`src/rtl/tick_sched_pkg.sv`:
```
// Shared types and defaults for the tick scheduler and its rate channels.
package tick_sched_pkg;

    localparam int PERIOD_W_DEF = 32;

    typedef enum logic [2:0] {
        OP_NOP        = 3'd0,
        OP_START      = 3'd1,
        OP_STOP       = 3'd2,
        OP_ONESHOT    = 3'd3,
        OP_RESYNC     = 3'd4,
        OP_SET_PERIOD = 3'd5
    } cmd_op_e;

    typedef enum logic [1:0] {
        CH_OFF,
        CH_RUN,
        CH_ONESHOT
    } chan_state_e;

    typedef enum logic {
        ST_ACCEPT,
        ST_APPLY
    } cmd_fsm_e;

    // Opcodes 6 and 7 are unassigned and get rejected.
    function automatic logic op_is_valid(input logic [2:0] op);
        return op <= 3'd5;
    endfunction

endpackage

```
`src/rtl/tick_channel.sv`:
```
// One rate channel: run state, cycle counter, active/shadow period,
// registered tick pulse, phase square wave and active flag.
//
// The tick register looks ahead: it is loaded on the edge where the counter
// reaches period-1, so the pulse is visible during the cycle whose end is
// the wrap edge. A period started at edge a therefore ticks in the cycle
// after edge a+P-1, and a period of 1 ticks every running cycle.
module tick_channel
    import tick_sched_pkg::*;
#(
    parameter int PeriodW       = PERIOD_W_DEF,
    parameter int DefaultPeriod = 25_000_000
) (
    input  logic               i_clock_50mhz,
    input  logic               i_reset,
    input  logic               i_apply,
    input  cmd_op_e            i_op,
    input  logic [PeriodW-1:0] i_period,
    output logic               o_tick,
    output logic               o_phase,
    output logic               o_active
);

    localparam logic [PeriodW-1:0] ONE      = PeriodW'(1);
    localparam logic [PeriodW-1:0] RST_PER  = PeriodW'(DefaultPeriod);

    chan_state_e        r_state,  w_state_nxt;
    logic [PeriodW-1:0] r_cnt,    w_cnt_nxt;
    logic [PeriodW-1:0] r_period, w_period_nxt;
    logic [PeriodW-1:0] r_shadow, w_shadow_nxt;
    logic               r_tick,   w_tick_nxt;
    logic               r_phase;
    logic               r_active;
    logic               w_running;
    logic               w_wrap;

    assign w_running = (r_state != CH_OFF);
    assign w_wrap    = w_running && (r_cnt == r_period - ONE);

    // Next state: counting/wrap on the pre-command state first, then the command on top.
    always_comb begin
        w_state_nxt  = r_state;
        w_cnt_nxt    = r_cnt;
        w_period_nxt = r_period;
        w_shadow_nxt = r_shadow;

        if (w_running) begin
            if (w_wrap) begin
                w_cnt_nxt    = '0;
                w_period_nxt = r_shadow;
                if (r_state == CH_ONESHOT) begin
                    w_state_nxt = CH_OFF;
                end
            end else begin
                w_cnt_nxt = r_cnt + ONE;
            end
        end

        if (i_apply) begin
            case (i_op)
                OP_START: begin
                    if (w_state_nxt == CH_OFF) begin
                        w_state_nxt = CH_RUN;
                        w_cnt_nxt   = '0;
                    end
                end
                OP_ONESHOT: begin
                    if (w_state_nxt == CH_OFF) begin
                        w_state_nxt = CH_ONESHOT;
                        w_cnt_nxt   = '0;
                    end
                end
                OP_STOP: begin
                    w_state_nxt = CH_OFF;
                    w_cnt_nxt   = '0;
                end
                OP_RESYNC: begin
                    w_cnt_nxt = '0;
                end
                OP_SET_PERIOD: begin
                    // A running channel finishes its current period at the old length.
                    w_shadow_nxt = i_period;
                    if (w_state_nxt == CH_OFF) begin
                        w_period_nxt = i_period;
                    end
                end
                default: ;
            endcase
        end

        w_tick_nxt = (w_state_nxt != CH_OFF) && (w_cnt_nxt == w_period_nxt - ONE);
    end

    // Channel state and output registers.
    always_ff @(posedge i_clock_50mhz or posedge i_reset) begin
        if (i_reset) begin
            r_state  <= CH_OFF;
            r_cnt    <= '0;
            r_period <= RST_PER;
            r_shadow <= RST_PER;
            r_tick   <= 1'b0;
            r_phase  <= 1'b0;
            r_active <= 1'b0;
        end else begin
            r_state  <= w_state_nxt;
            r_cnt    <= w_cnt_nxt;
            r_period <= w_period_nxt;
            r_shadow <= w_shadow_nxt;
            r_tick   <= w_tick_nxt;
            r_phase  <= r_phase ^ w_tick_nxt;
            r_active <= (w_state_nxt != CH_OFF);
        end
    end

    assign o_tick   = r_tick;
    assign o_phase  = r_phase;
    assign o_active = r_active;

endmodule

```
`src/rtl/tick_scheduler.sv`:
```
// Shared time-base controller: a valid/ready command port feeding a bank of
// independent rate channels. Commands are latched in ACCEPT and applied to
// the addressed channel during the following APPLY cycle.
module tick_scheduler
    import tick_sched_pkg::*;
#(
    parameter  int NumChannels   = 4,
    parameter  int DefaultPeriod = 25_000_000,
    parameter  int PeriodW       = PERIOD_W_DEF,
    localparam int ChanW         = (NumChannels > 1) ? $clog2(NumChannels) : 1
) (
    input  logic                   i_clock_50mhz,
    input  logic                   i_reset,
    input  logic                   i_cmd_valid,
    output logic                   o_cmd_ready,
    input  logic [2:0]             i_cmd_op,
    input  logic [ChanW-1:0]       i_cmd_chan,
    input  logic [PeriodW-1:0]     i_cmd_period,
    output logic                   o_cmd_err,
    output logic [NumChannels-1:0] o_tick,
    output logic [NumChannels-1:0] o_phase,
    output logic [NumChannels-1:0] o_active
);

    cmd_fsm_e               r_fsm, w_fsm_nxt;
    logic                   r_ready;
    logic                   r_err;
    logic [2:0]             r_cmd_op;
    logic [ChanW-1:0]       r_cmd_chan;
    logic [PeriodW-1:0]     r_cmd_period;
    logic                   w_accept;
    logic                   w_cmd_ok;
    logic                   w_chan_ok;
    logic                   w_apply_any;
    logic                   w_err_nxt;
    cmd_op_e                w_op;
    logic [NumChannels-1:0] w_apply;

    assign w_accept  = i_cmd_valid && r_ready;
    assign w_chan_ok = (32'(r_cmd_chan) < NumChannels);
    assign w_cmd_ok  = op_is_valid(r_cmd_op) && w_chan_ok &&
                       !((r_cmd_op == 3'(OP_SET_PERIOD)) && (r_cmd_period == '0));
    assign w_op      = cmd_op_e'(r_cmd_op);

    // Command FSM state register.
    always_ff @(posedge i_clock_50mhz or posedge i_reset) begin
        if (i_reset) begin
            r_fsm <= ST_ACCEPT;
        end else begin
            r_fsm <= w_fsm_nxt;
        end
    end

    // Command FSM next state, apply strobe and error decision.
    always_comb begin
        w_fsm_nxt   = r_fsm;
        w_apply_any = 1'b0;
        w_err_nxt   = 1'b0;
        case (r_fsm)
            ST_ACCEPT: begin
                if (w_accept) begin
                    w_fsm_nxt = ST_APPLY;
                end
            end
            ST_APPLY: begin
                w_fsm_nxt   = ST_ACCEPT;
                w_apply_any = w_cmd_ok;
                w_err_nxt   = !w_cmd_ok;
            end
            default: w_fsm_nxt = ST_ACCEPT;
        endcase
    end

    // Ready and error are registered so both read 0 while reset is held.
    always_ff @(posedge i_clock_50mhz or posedge i_reset) begin
        if (i_reset) begin
            r_ready <= 1'b0;
            r_err   <= 1'b0;
        end else begin
            r_ready <= (w_fsm_nxt == ST_ACCEPT);
            r_err   <= w_err_nxt;
        end
    end

    // Capture the command fields on handshake.
    always_ff @(posedge i_clock_50mhz or posedge i_reset) begin
        if (i_reset) begin
            r_cmd_op     <= '0;
            r_cmd_chan   <= '0;
            r_cmd_period <= '0;
        end else if (w_accept) begin
            r_cmd_op     <= i_cmd_op;
            r_cmd_chan   <= i_cmd_chan;
            r_cmd_period <= i_cmd_period;
        end
    end

    for (genvar g = 0; g < NumChannels; g++) begin : g_chan
        assign w_apply[g] = w_apply_any && (32'(r_cmd_chan) == g);

        tick_channel #(
            .PeriodW       (PeriodW),
            .DefaultPeriod (DefaultPeriod)
        ) u_chan (
            .i_clock_50mhz (i_clock_50mhz),
            .i_reset       (i_reset),
            .i_apply       (w_apply[g]),
            .i_op          (w_op),
            .i_period      (r_cmd_period),
            .o_tick        (o_tick[g]),
            .o_phase       (o_phase[g]),
            .o_active      (o_active[g])
        );
    end

    assign o_cmd_ready = r_ready;
    assign o_cmd_err   = r_err;

endmodule

```
`config.mk`:
```
export PLATFORM = asap7
export DESIGN_NAME = tick_scheduler
export DESIGN_NICKNAME = d
export VERILOG_FILES = /design/src/rtl/tick_sched_pkg.sv /design/src/rtl/tick_channel.sv /design/src/rtl/tick_scheduler.sv
export SDC_FILE = /design/constraint.sdc
export NUM_CORES = 1
export LEC_CHECK = 0
export BUFFER_PORTS_ARGS = -buffer_cell BUFx2_ASAP7_75t_R
export CORE_MARGIN = 1.2
export CORE_UTILIZATION = 65
export CORNER = BC
export CTS_BUF_LIST = BUFx2_ASAP7_75t_R
export DETAILED_ROUTE_END_ITERATION = 10
export PLACE_DENSITY = 0.84
export SKIP_LAST_GASP = 1
export SLEW_MARGIN = 0
export SYNTH_ARGS = -nofsm -noshare
export SYNTH_HDL_FRONTEND = slang
export SYNTH_SLANG_ARGS = --single-unit
```
`constraint.sdc`:
```
# times in ps, capacitances in fF
create_clock -name i_clock_50mhz -period 2040 [get_ports i_clock_50mhz]
set_input_delay 204 -clock i_clock_50mhz [delete_from_list [all_inputs] [get_ports i_clock_50mhz]]
set_output_delay 204 -clock i_clock_50mhz [all_outputs]
set_load 1 [all_outputs]
```
---- Word level (Yosys, flattened, before mapping) ----
Cells that the tools add are included.
storage, ports and cells
  register bits ........................... 444
  logic and storage cells ................. 182
  output and inout port bits .............. 14
operators by class
  bitwise logic cells ..................... 6
  equal/unequal tests ..................... 20
  magnitude comparators ................... 1
  multiplexer cells ....................... 72
  reduce and logical (&&, ||, !) cells .... 37
  add/subtract/negate cells ............... 12
operator list
  operator                 number
  $mux W32                 36
  $eq A32 B32 Y1           8
  $pmux W32 S2             4
  $sub A32 B1 Y32 const B  8
  $add A32 B1 Y32 const B  4
  $mux W2                  24
  $logic_not A32 Y1        1
  $pmux W2 S3              4
  $reduce_bool A2 Y1       8
  $logic_and A1 B1 Y1      15
  $eq A2 B2 Y1 const B     6
  $logic_not A2 Y1         5
  $reduce_and A2 Y1        4
  $eq A3 B2 Y1 const B     2
  $eq A3 B3 Y1 const B     2
  $reduce_or A2 Y1         2
  $xor A1 B1 Y1            4
  $eq A3 B1 Y1 const B     1
  $le A3 B3 Y1 const B     1
  $mux W1                  3
  $eq A2 B1 Y1 const B     1
  $logic_not A1 Y1         2
  $not A1 Y1               2
  $pmux W1 S2              1

---- Logic depth before layout (Yosys ltp) ----
Gate-level depths: netlist of run 1.
  word-level depth ........................ 13
  mapped depth ............................ 22

---- Modules after synthesis ----
Synthesis of run 1 repeated with hierarchy kept, for this count alone.
second synthesis, totals
  cell total of the unflattened synthesis .. 3811
  area, all modules ....................... 534.649 um2
modules (own cells, without submodules)
  module                               area an instance (um2)  cells an instance  instances
  tick_channel (g_chan[1].u_chan ...)  129.602                 924                3
  tick_channel (g_chan[0].u_chan)      117.631                 847                1
  tick_scheduler                       28.212                  192                1

---- Least setup slack after synthesis of run 1 ----
No wires, ideal clock.
  path kind ............................... flip-flop to flip-flop
  start point ............................. reg g_chan[3].u_chan.r_period[1]
  end point ............................... reg g_chan[3].u_chan.r_phase
  slack ................................... 1469.8 ps
  cell stages (with the launch flop) ...... 20
  data required time ...................... 2024.7 ps
  path buffers ............................ 3
  period minus slack after synthesis ...... 570.2 ps
  arrival ................................. 554.9 ps
  cell sequence ........................... DFFASRHQNx1 > AND4x1 > BUFx2 > AND3x1 > AND4x1 > XNOR2x2 > OR4x1 > OR5x1 > BUFx3 > BUFx4f > OR3x1 > AO31x2 > OR5x1 > OR5x1 > OR4x1 > XNOR2x2 > AND4x1 > AND5x1 > AND5x2 > XNOR2x1
between the ends
  cells in the longest elaborated chain, start to end .. 13
RTL lines
  what                             RTL line                                                    RTL
  start, declared                  tick_channel.sv:29                                          logic [PeriodW-1:0] r_period, w_period_nxt;
  start signal, assigned           tick_channel.sv:107                                         r_period <= w_period_nxt;
  $sub A32 B1 Y32                  tick_channel.sv:38                                          assign w_wrap = w_running && (r_cnt == r_period - ONE);
  $eq A32 B32 Y1                   tick_channel.sv:38
  $logic_and A1 B1 Y1              tick_channel.sv:38
  $mux W2                          tick_channel.sv:48                                          if (w_wrap) begin
  $mux W2                          tick_channel.sv:47                                          if (w_running) begin
  $logic_not A2 Y1                 tick_channel.sv:62, tick_channel.sv:68, tick_channel.sv:83
  $mux W32                         tick_channel.sv:83                                          if (w_state_nxt == CH_OFF) begin
  $mux W32                         tick_channel.sv:60                                          case (i_op)
  $mux W32                         tick_channel.sv:59                                          if (i_apply) begin
  $sub A32 B1 Y32                  tick_channel.sv:91                                          w_tick_nxt = (w_state_nxt != CH_OFF) && (w_cnt_nxt == w_period_nxt - ONE);
  $eq A32 B32 Y1                   tick_channel.sv:91
  $logic_and A1 B1 Y1 *            tick_channel.sv:91
  via g_chan[3].u_chan.w_tick_nxt  tick_channel.sv:31                                          logic r_tick, w_tick_nxt;
  $xor A1 B1 Y1 *                  tick_channel.sv:110                                         r_phase <= r_phase ^ w_tick_nxt;
  end signal, assigned             tick_channel.sv:110
  end, declared                    tick_channel.sv:32                                          logic r_phase;
The timed path passes the listed nets; every way through them passes the cells marked *.
A chain may end at the register's enable or synchronous reset.

---- Worst setup path after layout of run 1 ----
Ends and elaborated chain as after synthesis.

==> results by group, run 1 <==
Status
  • Outcome: finished clean

Timing
  • Worst-Margin Slew: 250.5 ps
  • Final hold violations: 0
  • Slew Limit Fails: 0
  • Clock Skew: 7.776 ps
  • Period minus WS final: 817.4 ps
  • Relative slew slack: 0.2172
  • Max Clk Rate: 1223 MHz
  • Setup TNS Final: 0 ps
  • RSZ-0062 raised after global routing: no
  • Worst hold margin: 38.70 ps
  • Final Cycle Share: 0.4007
  • Final setup vio count: 0

Floorplanning
  • I/O Pins: 54
  • Rows: 101
  • Die footprint: 897.1 um^2
  • Core area: 749.5 um^2
  • Overall die width: 29.95 um
  • Initial core utilization: 0.6583
  • Die height: 29.95 um

CTS
  • Clk slew on worst S/H paths: 19 ps
  • CTS Hold Buffers Added: 0
  • Post-CTS Setup Bufs: 0
  • CTS Buf Count: 79
  • TritonCTS clock tree: done
  • Root Buffer: BUFx2
  • Maximum buffer depth of the clock tree: 3
  • Latest clock arrival within the worst-skew pair: 84 ps
  • CTS sink cnt: 444
  • CTS resizes: 0
  • H-tree Lvls: 3

Route
  • Via density: 8.798
  • Drt initial violations: 1,188
  • DR pass1 iterations: 4
  • Final WL: 12.08 mm
  • Via count: 36.97k
  • Routed length per instance: 2.875 um
  • Final ANT Viol Nets: 0
  • DRC viols: 0

Yosys
  • Mapped Area: 493.4 um^2
  • Combinational family with the most area after synthesis: simple AND/OR/NAND/NOR gates
  • Mapped Cells: 3,543
  • Adder-Cell Fraction of Synth Area: 0.001862
  • Syn_area_per_cell: 0.1393 um^2
  • Compound-Gate Fraction of Synth Area: 0.1995
  • Post-synthesis cell type count: 48
  • Seq/Total Area, Yosys: 0.3411
  • Synth Register Bits: 444
  • Leading area contributor after synthesis: DFFASRHQNx1
  • Xor/xnor share of the synthesized area: 0.1217
  • Simple-Gate Fraction of Synth Area: 0.2748
  • Synthesis warning total: 1
  • Top cell type's share of synthesized area: 0.3411
  • Synth top area cells: DFFASRHQNx1 34%, XNOR2x2 8.3%, AND3x1 6.3%, OA21x2 4.8%, NAND2x1 4.7%

Place
  • GP Congestion: 0.6398
  • Post-DP HPWL: 8.862 mm
  • IO buf count: 53

Layout
  • Final nets: 3,940
  • P&R area growth vs syn: 4.683%
  • Share of cells above drive strength 1: 0.2963
  • # diodes: 0

Critical path
  • CP Cell Sequence: AND4x1 > AND4x1 > AND5x1 > AOI21x1 > OR5x1 > OR5x1 > AO21x1 > OA211x2 > OR5x2 > OR5x1 > OR4x1 > XNOR2x2 > AND4x1 > AND5x1 > AND5x2 > XNOR2x1
  • Crit path launch type: register
  • Setup CP Type: reg2reg
  • Critical Path Sink Type: register
  • Critical Path AT: 883 ps
  • Slowest CP cell: AO21x1
  • Crit-path max FO: 34
  • Delay-heaviest family, CP: simple AND/OR/NAND/NOR gates
  • Worst path buffer plus inverter count: 0
  • CP Data Required Time: 2106 ps
  • Crit-path max cell delay: 111 ps

Global route
  • GRT Overall Usage: 0.1570
  • First-pass GRT wire length: 17.93 mm
  • Largest net degree at the start of global routing: 111
  • Total gr overflow: 0
  • Vias in the first global route: 31.37k

Job
  • Max-cap violations: 0

Hold path
  • Min-Delay Path Class: reg2reg

Pwr
  • Power per cell area: 4098 mW/mm^2
  • Peak supply drop: 1.374 mV
  • Leakage power: 0.2792 uW
  • Final Power: 2117 uW
## synthesized netlist by cell type, drive strengths merged
master / instances
DFFASRHQN: 444
AND3: 358
NAND2: 264
XNOR2: 259
INV: 253
BUF: 238
OA21: 234
AO21: 202
AND2: 157
OR3: 153
AND4: 140
XOR2: 115
AOI21: 86
OAI21: 74
AND5: 70
NOR2: 67
OR4: 60
AO221: 54
OR2: 50
OA211: 38
NAND3: 37
OR5: 32
OA31: 28
AO211: 27
AOI211: 22
AO31: 21
NOR3: 20
AO32: 8
MAJ: 7
AOI221: 6
OA22: 6
OAI22: 6
AOI22: 4
AO22: 2
TIEHI: 1
## per-stage QoR
step | setup WS [ps] | utilization | cells | area (um^2)
after floorplan | 583.5 | - | 3986 | 512.8
after global placement | 1250 | 0.6761 | 4070 | 506.8
after detailed placement | 1246 | 0.6768 | 4072 | 507.3
after CTS | 1237 | 0.6891 | 4202 | 516.5
after global routing | 1211 | 0.6891 | 4202 | 516.5
final | 1223 | 0.6891 | 4202 | 516.5
## flip-flops by register name, summed over array words and instances (netlist names), 2 cells and up
name	cells
g_chan.u_chan.o_phase	4
g_chan.u_chan.r_state	8
r_cmd_chan	2
g_chan.u_chan.r_cnt	128
r_cmd_op	3
g_chan.u_chan.o_active	4
g_chan.u_chan.o_tick	4
g_chan.u_chan.r_shadow	128
r_cmd_period	32
g_chan.u_chan.r_period	128
## final timing paths
path | depth (start not counted) | to | startpoint | slack, ps
worst max-delay path | 16 | g_chan[3].u_chan.o_phase$_DFF_PP0_ | g_chan[3].u_chan.r_period[1]$_DFF_PP0_ | 1223
worst min-delay path | 1 | g_chan[0].u_chan.r_shadow[16]$_DFFE_PP1P_ | g_chan[0].u_chan.r_shadow[16]$_DFFE_PP1P_ | 39
worst max register to register | 16 | g_chan[3].u_chan.o_phase$_DFF_PP0_ | g_chan[3].u_chan.r_period[1]$_DFF_PP0_ | 1223
worst min register to register | 1 | g_chan[0].u_chan.r_shadow[16]$_DFFE_PP1P_ | g_chan[0].u_chan.r_shadow[16]$_DFFE_PP1P_ | 39
max in group asynchronous | 5 | g_chan[1].u_chan.r_shadow[18]$_DFFE_PP1P_ | i_reset | 1543
min in group asynchronous | 2 | g_chan[2].u_chan.r_cnt[26]$_DFF_PP0_ | i_reset | 155
## metal layers
layer	GRT usage	routed length, um	up-vias
M2	0.3730	3785	20400
M5	0.02899	293	14
M4	0.04299	1914	295
M7	0	0	-
M1	-	-	12840
M3	0.3245	6065	3427
M6	0	22	0
## placed cells by master (no fill, tap or decap), types with 152 or more instances in the layout
cell         instances
XNOR2x2            256
TIEHIx1            444
BUFx2              166
OR3x1              152
AND2x2             155
OA21x2             234
NAND2x1            262
DFFASRHQNx1        444
AO21x1             202
INVx1              248
AND3x1             353
## power breakdown
| group | internal (uW) | total [uW] | switching (uW) | leakage, uW |
|---|---|---|---|---|
| registers | 393 | 537 | 144 | 0.0476 |
| clock network | 74.5 | 200 | 125 | 0.00550 |
| logic | 712 | 1380 | 668 | 0.226 |
| total | 1180 | 2120 | 937 | 0.279 |
## cells by family (layout without fill, tap and decap cells)
kind of cell             after synthesis  count (layout)
AND/OR/NAND/NOR                     1408            1408
other                                  1             444
AO/OA/AOI/OAI                        818             818
buffers and inverters                491             454
adder cells (fa/ha/maj)                7               7
XOR/XNOR                             374             374
flip-flops                           444             444
## final cells by class
type                       instances  area [um^2]
clock buffer                     113        8.238
timing repair buffer              71        5.876
tap                              253        7.377
tie                              444        19.42
inverter                         253        11.17
multi-input combinational       2607        295.1
fill                            3985        233.0
clock inverter                    17        1.021
sequential                       444        168.3
Note: power is estimated with default switching activity, not from simulation.
==> inputs of run 2 (changes only) <==
- ABC_AREA: unset -> 1
- clock period: 2040 -> 820 ps (I/O delays scaled with it)
==> results by group, run 2 <==
Status
  • Outcome: finished clean (unchanged)

Critical path
  • Worst r2r src: r_cmd_op[2]$_DFFE_PP0P_ (was g_chan[3].u_chan.r_period[1]$_DFF_PP0_)
  • RR Endpoint: g_chan[2].u_chan.o_tick$_DFF_PP0_ (was g_chan[3].u_chan.o_phase$_DFF_PP0_)
  • Critical Path Sink Type: register (unchanged)
  • CP Data Required Time: 889 ps (was 2106 ps)
  • R2r setup slk: 94 ps (was 1223 ps)
  • Setup CP Type: reg2reg (unchanged)
  • Critical Path AT: 796 ps (was 883 ps)
  • Crit path launch type: register (unchanged)
  • R2R depth: 20 (was 16)
  • Crit-path max FO: 46 (was 34)

Yosys
  • Fraction of registers with async set/reset: 1.000 (unchanged)
  • Post-synth top cells: 779 x NOR2x1, 722 x NAND2x1, 689 x INVx1, 444 x DFFASRHQNx1, 349 x OAI21x1 (was 444 x DFFASRHQNx1, 353 x AND3x1, 264 x NAND2x1, 256 x XNOR2x2, 249 x INVx1)
  • Synthesis warning total: 1 (unchanged)
  • Synth Register Bits: 444 (unchanged)
  • Xor/xnor share of the synthesized area: 0.1148 (was 0.1217)
  • Leading area contributor after synthesis: DFFASRHQNx1 (unchanged)
  • Compound-Gate Fraction of Synth Area: 0.1565 (was 0.1995)
  • Top FF cell, synth: DFFASRHQNx1 (unchanged)
  • Synth top area cells: DFFASRHQNx1 28%, NOR2x1 11%, NAND2x1 10%, XOR2x2 8.9%, OAI21x1 6.8% (was DFFASRHQNx1 34%, XNOR2x2 8.3%, AND3x1 6.3%, OA21x2 4.8%, NAND2x1 4.7%)
  • Simple-Gate Fraction of Synth Area: 0.3698 (was 0.2748)
  • Syn_area_per_cell: 0.1225 um^2 (was 0.1393 um^2)
  • Mapped Cells: 4,915 (was 3,543)
  • Post-synthesis cell type count: 40 (was 48)
  • Adder-Cell Fraction of Synth Area: 0 (was 0.001862)
  • Top cell type's share of synthesized area: 0.2795 (was 0.3411)
  • Combinational family with the most area after synthesis: simple AND/OR/NAND/NOR gates (unchanged)
  • Seq/Total Area, Yosys: 0.2795 (was 0.3411)
  • Most numerous cell in the Yosys netlist: NOR2x1 (was DFFASRHQNx1)
  • Mapped Area: 602.2 um^2 (was 493.4 um^2)

Floorplanning
  • Overall die width: 32.84 um (was 29.95 um)
  • Rows: 112 (was 101)
  • I/O Pins: 54 (unchanged)
  • Die footprint: 0.001078 mm^2 (was 897.1 um^2)
  • Initial core utilization: 0.6562 (was 0.6583)
  • Die height: 32.84 um (was 29.95 um)
  • Core area: 917.7 um^2 (was 749.5 um^2)

Timing
  • Max Clk Rate: 1377 MHz (was 1223 MHz)
  • Final setup vio count: 0 (unchanged)
  • Setup TNS Final: 0 ps (unchanged)
  • Clock Skew: 10.54 ps (was 7.776 ps)
  • Relative slew slack: 0.1084 (was 0.2172)
  • Period minus WS final: 726.4 ps (was 817.4 ps)
  • Final Cycle Share: 0.8859 (was 0.4007)
  • Worst-Margin Slew: 285.3 ps (was 250.5 ps)
  • RSZ-0062 raised after global routing: no (unchanged)
  • Slew Limit Fails: 0 (unchanged)
  • Final hold violations: 0 (unchanged)

Layout
  • Footprint of the multi-input gates: 386.5 um^2 (was 295.1 um^2)
  • FILL cells: 4,865 (was 3,985)
  • Commonest non-fill, non-tap cell in the layout: NOR2x1
  • Share of cells above drive strength 1: 0.1677 (was 0.2963)
  • Final nets: 5,353 (was 3,940)
  • Fin util: 0.6882 (was 0.6891)
  • Register area: 168.3 um^2 (unchanged)
  • # diodes: 0 (unchanged)
  • Top Registers: g_chan.u_chan.r_cnt (128), g_chan.u_chan.r_period (128), g_chan.u_chan.r_shadow (128) (unchanged)
  • Most frequent cells in the layout: 779 x NOR2x1, 721 x NAND2x1, 688 x INVx1, 444 x DFFASRHQNx1, 444 x TIEHIx1 (was 444 x DFFASRHQNx1, 444 x TIEHIx1, 353 x AND3x1, 262 x NAND2x1, 256 x XNOR2x2)
  • P&R area growth vs syn: 4.881% (was 4.683%)
  • Design area: 631.6 um^2 (was 516.5 um^2)

Route
  • Final WL: 13.92 mm (was 12.08 mm)
  • M2 WL: 4.632 mm (was 3.785 mm)
  • Via density: 7.541 (was 8.798)
  • DRC viols: 0 (unchanged)
  • Final ANT Viol Nets: 0 (unchanged)
  • Routed length per instance: 2.462 um (was 2.875 um)
  • DR WL M3: 6.858 mm (was 6.065 mm)
  • Drt initial violations: 865 (was 1,188)
  • DR pass1 iterations: 4 (unchanged)
  • Via count: 42.63k (was 36.97k)
  • Detailed-routed wire length on M4: 2.012 mm (was 1.914 mm)

Hold path
  • Hold Path End: r_cmd_period[20]$_DFFE_PP0P_ (was g_chan[0].u_chan.r_shadow[16]$_DFFE_PP1P_)
  • Min-Delay Path Class: in2reg (was reg2reg)
  • Hold_sp: i_cmd_period[20] (was g_chan[0].u_chan.r_shadow[16]$_DFFE_PP1P_)
  • Hold Path Depth: 3 (was 1)

CTS
  • CTS sink cnt: 444 (unchanged)
  • Root Buffer: BUFx2 (unchanged)
  • Clk slew on worst S/H paths: 21 ps (was 19 ps)
  • Maximum buffer depth of the clock tree: 3 (unchanged)
  • TritonCTS clock tree: done (unchanged)
  • CTS Buf Count: 80 (was 79)
  • Latest clock arrival within the worst-skew pair: 89 ps (was 84 ps)
  • Post-CTS Setup Bufs: 0 (unchanged)
  • H-tree Lvls: 3 (unchanged)

Global route
  • GRT Overall Usage: 0.1536 (was 0.1570)
  • First-pass GRT wire length: 21.01 mm (was 17.93 mm)
  • Largest net degree at the start of global routing: 101 (was 111)
  • Vias in the first global route: 38.06k (was 31.37k)
  • Total gr overflow: 0 (unchanged)

Pwr
  • Leakage power: 0.3595 uW (was 0.2792 uW)
  • Power per cell area: 9755 mW/mm^2 (was 4098 mW/mm^2)
  • Peak supply drop: 2.701 mV (was 1.374 mV)
  • Final Power: 6161 uW (was 2117 uW)

Place
  • Post-DP Area: 620.7 um^2 (was 507.3 um^2)
  • GP Congestion: 0.6322 (was 0.6398)
  • Post-DP HPWL: 11.02 mm (was 8.862 mm)
  • IO buf count: 53 (unchanged)

Job
  • Max-cap violations: 0 (unchanged)
run 2: cells by family after synthesis:
logic type,after synthesis
simple gates,2253
buf+inv,916
compound gates,870
flops,444
xor+xnor,431
other cells,1
run 2: stage by stage:
step                      hold slack, ps  worst slack [ps]  std cells
after floorplan                    46.08             105.5       5358
after global placement             48.61             123.5       5508
after detailed placement           49.27             112.1       5508
after CTS                          7.017             105.7       5650
after global routing               3.825             71.40       5653
final                              14.36             93.57       5653
run 2: power by group:
group | internal [uW] | switching [uW] | total, uW
logic | 1910 | 2750 | 4660
clock network | 196 | 329 | 524
registers | 770 | 203 | 973
run 2: worst max-delay path: stages, from the launching register on:
cell and delay [ps]:
DFFASRHQNx1 51, INVx1 24, AND3x1 40, INVx1 10
OR5x1 38, OAI21x1 20, NOR3x1 30, AND3x4 51
NAND2x2 76, INVx3 76, OAI21x1 65, NOR3x2 27
NAND2x2 22, NOR2x2 23, NAND3x2 25, NOR3x2 19
NAND2x1 13, XOR2x2 28, INVx1 10, OR3x1 23
NOR3x1 10
run 2: final cells by class:
cell class                 count  area share
clock inverter                24    0.002378
inverter                     693     0.04827
sequential                   444      0.2665
tie                          444     0.03075
multi-input combinational   3554      0.6119
timing repair buffer          96     0.01369
clock buffer                 117     0.01351
tap                          281     0.01297
run 2: worst max-delay path by stage:
stage | startpoint | to | slack (ps) | depth (start not counted)
floorplan | i_reset | g_chan[0].u_chan.r_period[11]$_DFF_PP1_ | 105 | 1
global placement | r_cmd_op[2]$_DFFE_PP0P_ | g_chan[2].u_chan.o_tick$_DFF_PP0_ | 123 | 20
detailed placement | r_cmd_op[2]$_DFFE_PP0P_ | g_chan[2].u_chan.o_tick$_DFF_PP0_ | 112 | 20
CTS | r_cmd_op[2]$_DFFE_PP0P_ | g_chan[2].u_chan.o_tick$_DFF_PP0_ | 106 | 20
global route | g_chan[3].u_chan.r_period[0]$_DFF_PP0_ | g_chan[3].u_chan.o_phase$_DFF_PP0_ | 71 | 27
finish | r_cmd_op[2]$_DFFE_PP0P_ | g_chan[2].u_chan.o_tick$_DFF_PP0_ | 94 | 20
run 2: per-layer routing:
layer  global-route usage  up-vias  share of wire
M7                      0        -              0
M6               0.001660        0         0.0026
M1                      -    15840              -
M4                0.03889      323           0.14
M5                0.03057       23          0.027
M2                 0.3650    23120           0.33
M3                 0.3149     3326           0.49
run 2: what timing repair did:
item,CTS,global route
gates resized for setup,0,0
hold endpoints to repair,1,6
hold buffers,1,1
==> inputs of run 3 (changes only) <==
- CORE_UTILIZATION: 65 -> 37
- HOLD_SLACK_MARGIN: unset -> 2.0
- PLACE_DENSITY: 0.84 -> unset
- SLEW_MARGIN: 0 -> unset
==> results by group, run 3 (synthesis gave the netlist of run 2 again) <==
Place
  • Placed cell count: 5,599 (was 5,508)
  • IO buf count: 53 (unchanged)
  • GP Congestion: 0.6082 (was 0.6322)
  • Post-DP HPWL: 11.91 mm (was 11.02 mm)

Layout
  • # diodes: 0 (unchanged)
  • Final nets: 5,376 (was 5,353)
  • Register area: 168.3 um^2 (unchanged)
  • Post-Layout Cell Count: 5,759 (was 5,653)
  • P&R area growth vs syn: 5.397% (was 4.881%)
  • Share of cells above drive strength 1: 0.1702 (was 0.1677)
  • Commonest non-fill, non-tap cell in the layout: NOR2x1 (unchanged)
  • Most frequent cells in the layout: 779 x NOR2x1, 721 x NAND2x1, 688 x INVx1, 444 x DFFASRHQNx1, 444 x TIEHIx1 (unchanged)
  • Footprint of the multi-input gates: 386.5 um^2 (unchanged)
  • FILL cells: 8,138 (was 4,865)
  • Top Registers: g_chan.u_chan.r_cnt (128), g_chan.u_chan.r_period (128), g_chan.u_chan.r_shadow (128) (unchanged)

Pwr
  • Power Internal: 2876 uW (was 2880 uW)
  • Leakage power: 0.3594 uW (was 0.3595 uW)
  • Clock power share: 0.084 (was 0.085)
  • Sequential Power Share: 0.159 (was 0.158)
  • Switching pwr: 3292 uW (was 3281 uW)
  • Combinational share of power: 0.757 (about the same)
  • Power per cell area: 9719 mW/mm^2 (was 9755 mW/mm^2)
  • Switching share of power: 0.5337 (was 0.5325)
  • Peak supply drop: 2.790 mV (was 2.701 mV)

Critical path
  • Critical Path AT: 792 ps (was 796 ps)
  • Crit-path max cell delay: 77 ps (was 76 ps)
  • Worst r2r src: r_cmd_period[26]$_DFFE_PP0P_ (was r_cmd_op[2]$_DFFE_PP0P_)
  • CP Data Required Time: 902 ps (was 889 ps)
  • Crit path launch type: register (unchanged)
  • Crit-path max FO: 29 (was 46)
  • Slowest CP cell: DFFASRHQNx1 (was INVx3)
  • RR Endpoint: g_chan[3].u_chan.o_phase$_DFF_PP0_ (was g_chan[2].u_chan.o_tick$_DFF_PP0_)
  • CP Cell Sequence: INVx1 > OR4x1 > OR5x1 > OAI21x1 > NOR3x1 > NAND3x1 > AOI21x1 > BUFx3 > OAI21x1 > NOR2x1 > NAND2x1 > NOR3x1 > NAND3x1 > XOR2x2 > NOR2x1 > NAND2x1 > NOR2x1 > NAND2x1 > NOR2x1 > NAND3x1 > NAND2x1 (was INVx1 > AND3x1 > INVx1 > OR5x1 > OAI21x1 > NOR3x1 > AND3x4 > NAND2x2 > INVx3 > OAI21x1 > NOR3x2 > NAND2x2 > NOR2x2 > NAND3x2 > NOR3x2 > NAND2x1 > XOR2x2 > INVx1 > OR3x1 > NOR3x1)
  • R2r setup slk: 110 ps (was 94 ps)
  • Setup CP Type: reg2reg (unchanged)
  • R2R depth: 21 (was 20)
  • Critical Path Sink Type: register (unchanged)

Global route
  • Vias in the first global route: 36.72k (was 38.06k)
  • First-pass GRT wire length: 22.11 mm (was 21.01 mm)
  • GRT Overall Usage: 0.09848 (was 0.1536)
  • Largest net degree at the start of global routing: 113 (was 101)
  • Total gr overflow: 0 (unchanged)

Floorplanning
  • Rows: 148 (was 112)
  • Die footprint: 0.001827 mm^2 (was 0.001078 mm^2)
  • Initial core utilization: 0.3741 (was 0.6562)
  • Die height: 42.74 um (was 32.84 um)
  • Core area: 0.001610 mm^2 (was 917.7 um^2)
  • I/O Pins: 54 (unchanged)
  • Overall die width: 42.74 um (was 32.84 um)

CTS
  • CTS resizes: 0 (unchanged)
  • Root Buffer: BUFx2 (unchanged)
  • Clk slew on worst S/H paths: 21 ps (about the same)
  • CTS Buf Count: 84 (was 80)
  • CTS sink cnt: 444 (unchanged)
  • Maximum buffer depth of the clock tree: 3 (unchanged)
  • H-tree Lvls: 3 (unchanged)
  • Latest clock arrival within the worst-skew pair: 89 ps (about the same)
  • TritonCTS clock tree: done (unchanged)

Route
  • Via density: 7.294 (was 7.541)
  • Routed length per instance: 2.628 um (was 2.462 um)
  • Detailed-routed wire length on M4: 1.259 mm (was 2.012 mm)
  • M2 WL: 6.370 mm (was 4.632 mm)
  • DRC viols: 0 (unchanged)
  • Via count: 42.01k (was 42.63k)
  • Drt initial violations: 916 (was 865)
  • DR pass1 iterations: 5 (was 4)
  • DR WL M3: 7.114 mm (was 6.858 mm)
  • Final WL: 15.13 mm (was 13.92 mm)
  • Final ANT Viol Nets: 0 (unchanged)

Timing
  • Max Clk Rate: 1409 MHz (was 1377 MHz)
  • Final hold violations: 0 (unchanged)
  • Worst hold margin: 17.92 ps (was 14.36 ps)
  • Clock Skew: 9.544 ps (was 10.54 ps)
  • Final setup vio count: 0 (unchanged)
  • Final Cycle Share: 0.8654 (was 0.8859)
  • Slew Limit Fails: 0 (unchanged)
  • Period minus WS final: 709.6 ps (was 726.4 ps)
  • RSZ-0062 raised after global routing: no (unchanged)
  • Worst-Margin Slew: 318.2 ps (was 285.3 ps)
  • Setup TNS Final: 0 ps (unchanged)
  • Relative slew slack: 0.005719 (was 0.1084)

Status
  • Outcome: finished clean (unchanged)

Hold path
  • Min-Delay Path Class: in2async (was in2reg)

Job
  • Max-cap violations: 0 (unchanged)
-- run 3: cell types whose count changed in the layout (fill, tap and decap cells not counted) --
cell and change:
BUFx6f -2, INVx4 -1, BUFx2 +16, BUFx16f -2, INVx3 -3, BUFx3 +3
INVx2 +5
-- run 3: layout make-up --
cell class / count / area share
clock buffers: 113 / 0.01298
well taps: 371 / 0.01705
clock inverters: 25 / 0.002343
inverters: 693 / 0.04804
repair buffers: 115 / 0.01486
tie cells: 444 / 0.03060
flip-flops and latches: 444 / 0.2652
multi-input cells: 3554 / 0.6089
-- run 3: power groups by stage --
stage          logic (uW)  clock network, uW  registers, uW
6_report             4670                516            983
5_1_grt              4870                555            990
4_1_cts              4670                525            980
3_5_place_dp         4660                  0            996
3_3_place_gp         4640                  0            996
2_1_floorplan        4280                  0            931
-- run 3: worst max path at each step --
| stage | to | start | slack [ps] | cells past startpoint |
|---|---|---|---|---|
| detailed placement | g_chan[3].u_chan.o_phase$_DFF_PP0_ | g_chan[3].u_chan.r_period[0]$_DFF_PP0_ | 124 | 29 |
| global route | g_chan[3].u_chan.o_phase$_DFF_PP0_ | g_chan[3].u_chan.r_period[0]$_DFF_PP0_ | 83 | 29 |
| finish | g_chan[3].u_chan.o_phase$_DFF_PP0_ | r_cmd_period[26]$_DFFE_PP0P_ | 110 | 21 |
| CTS | g_chan[3].u_chan.o_phase$_DFF_PP0_ | g_chan[3].u_chan.r_period[0]$_DFF_PP0_ | 117 | 29 |
| floorplan | g_chan[0].u_chan.r_period[11]$_DFF_PP1_ | i_reset | 105 | 1 |
| global placement | g_chan[3].u_chan.o_phase$_DFF_PP0_ | g_chan[3].u_chan.r_period[0]$_DFF_PP0_ | 128 | 29 |
-- run 3: stage by stage --
stage / utilization / total power [uW] / setup WS [ps] / instance area, um^2
global placement: 0.3872 / 5640 / 128.2 / 623.3
detailed placement: 0.3872 / 5658 / 124.0 / 623.3
global route: 0.3943 / 6415 / 82.75 / 634.7
floorplan: - / 5210 / 105.5 / 621.6
finish: 0.3943 / 6169 / 110.4 / 634.7
CTS: 0.3934 / 6179 / 116.6 / 633.3
-- run 3: metal layers --
metal  vias up  part of all wire  GRT usage
M7           -                 0          0
M6           0                 0          0
M5           0             0.026    0.01989
M4         253             0.083    0.01621
M3        2122              0.47     0.1915
M2       23750              0.42     0.2533
M1       15880                 -          -
-- run 3: worst max-delay path: cells and delay by family, from the launching register on --
family / cells / cell delay, ps
and+or+nand+nor: 15 / 359
AOI/OAI and AO/OA: 3 / 104
buffers and inverters: 2 / 93
DFF: 1 / 77
xor gates and xnor gates: 1 / 35
-- run 3: timing repair --
item,CTS,global route
setup buffers,0,0
hold buffers,3,19
endpoints found under the hold margin,3,19
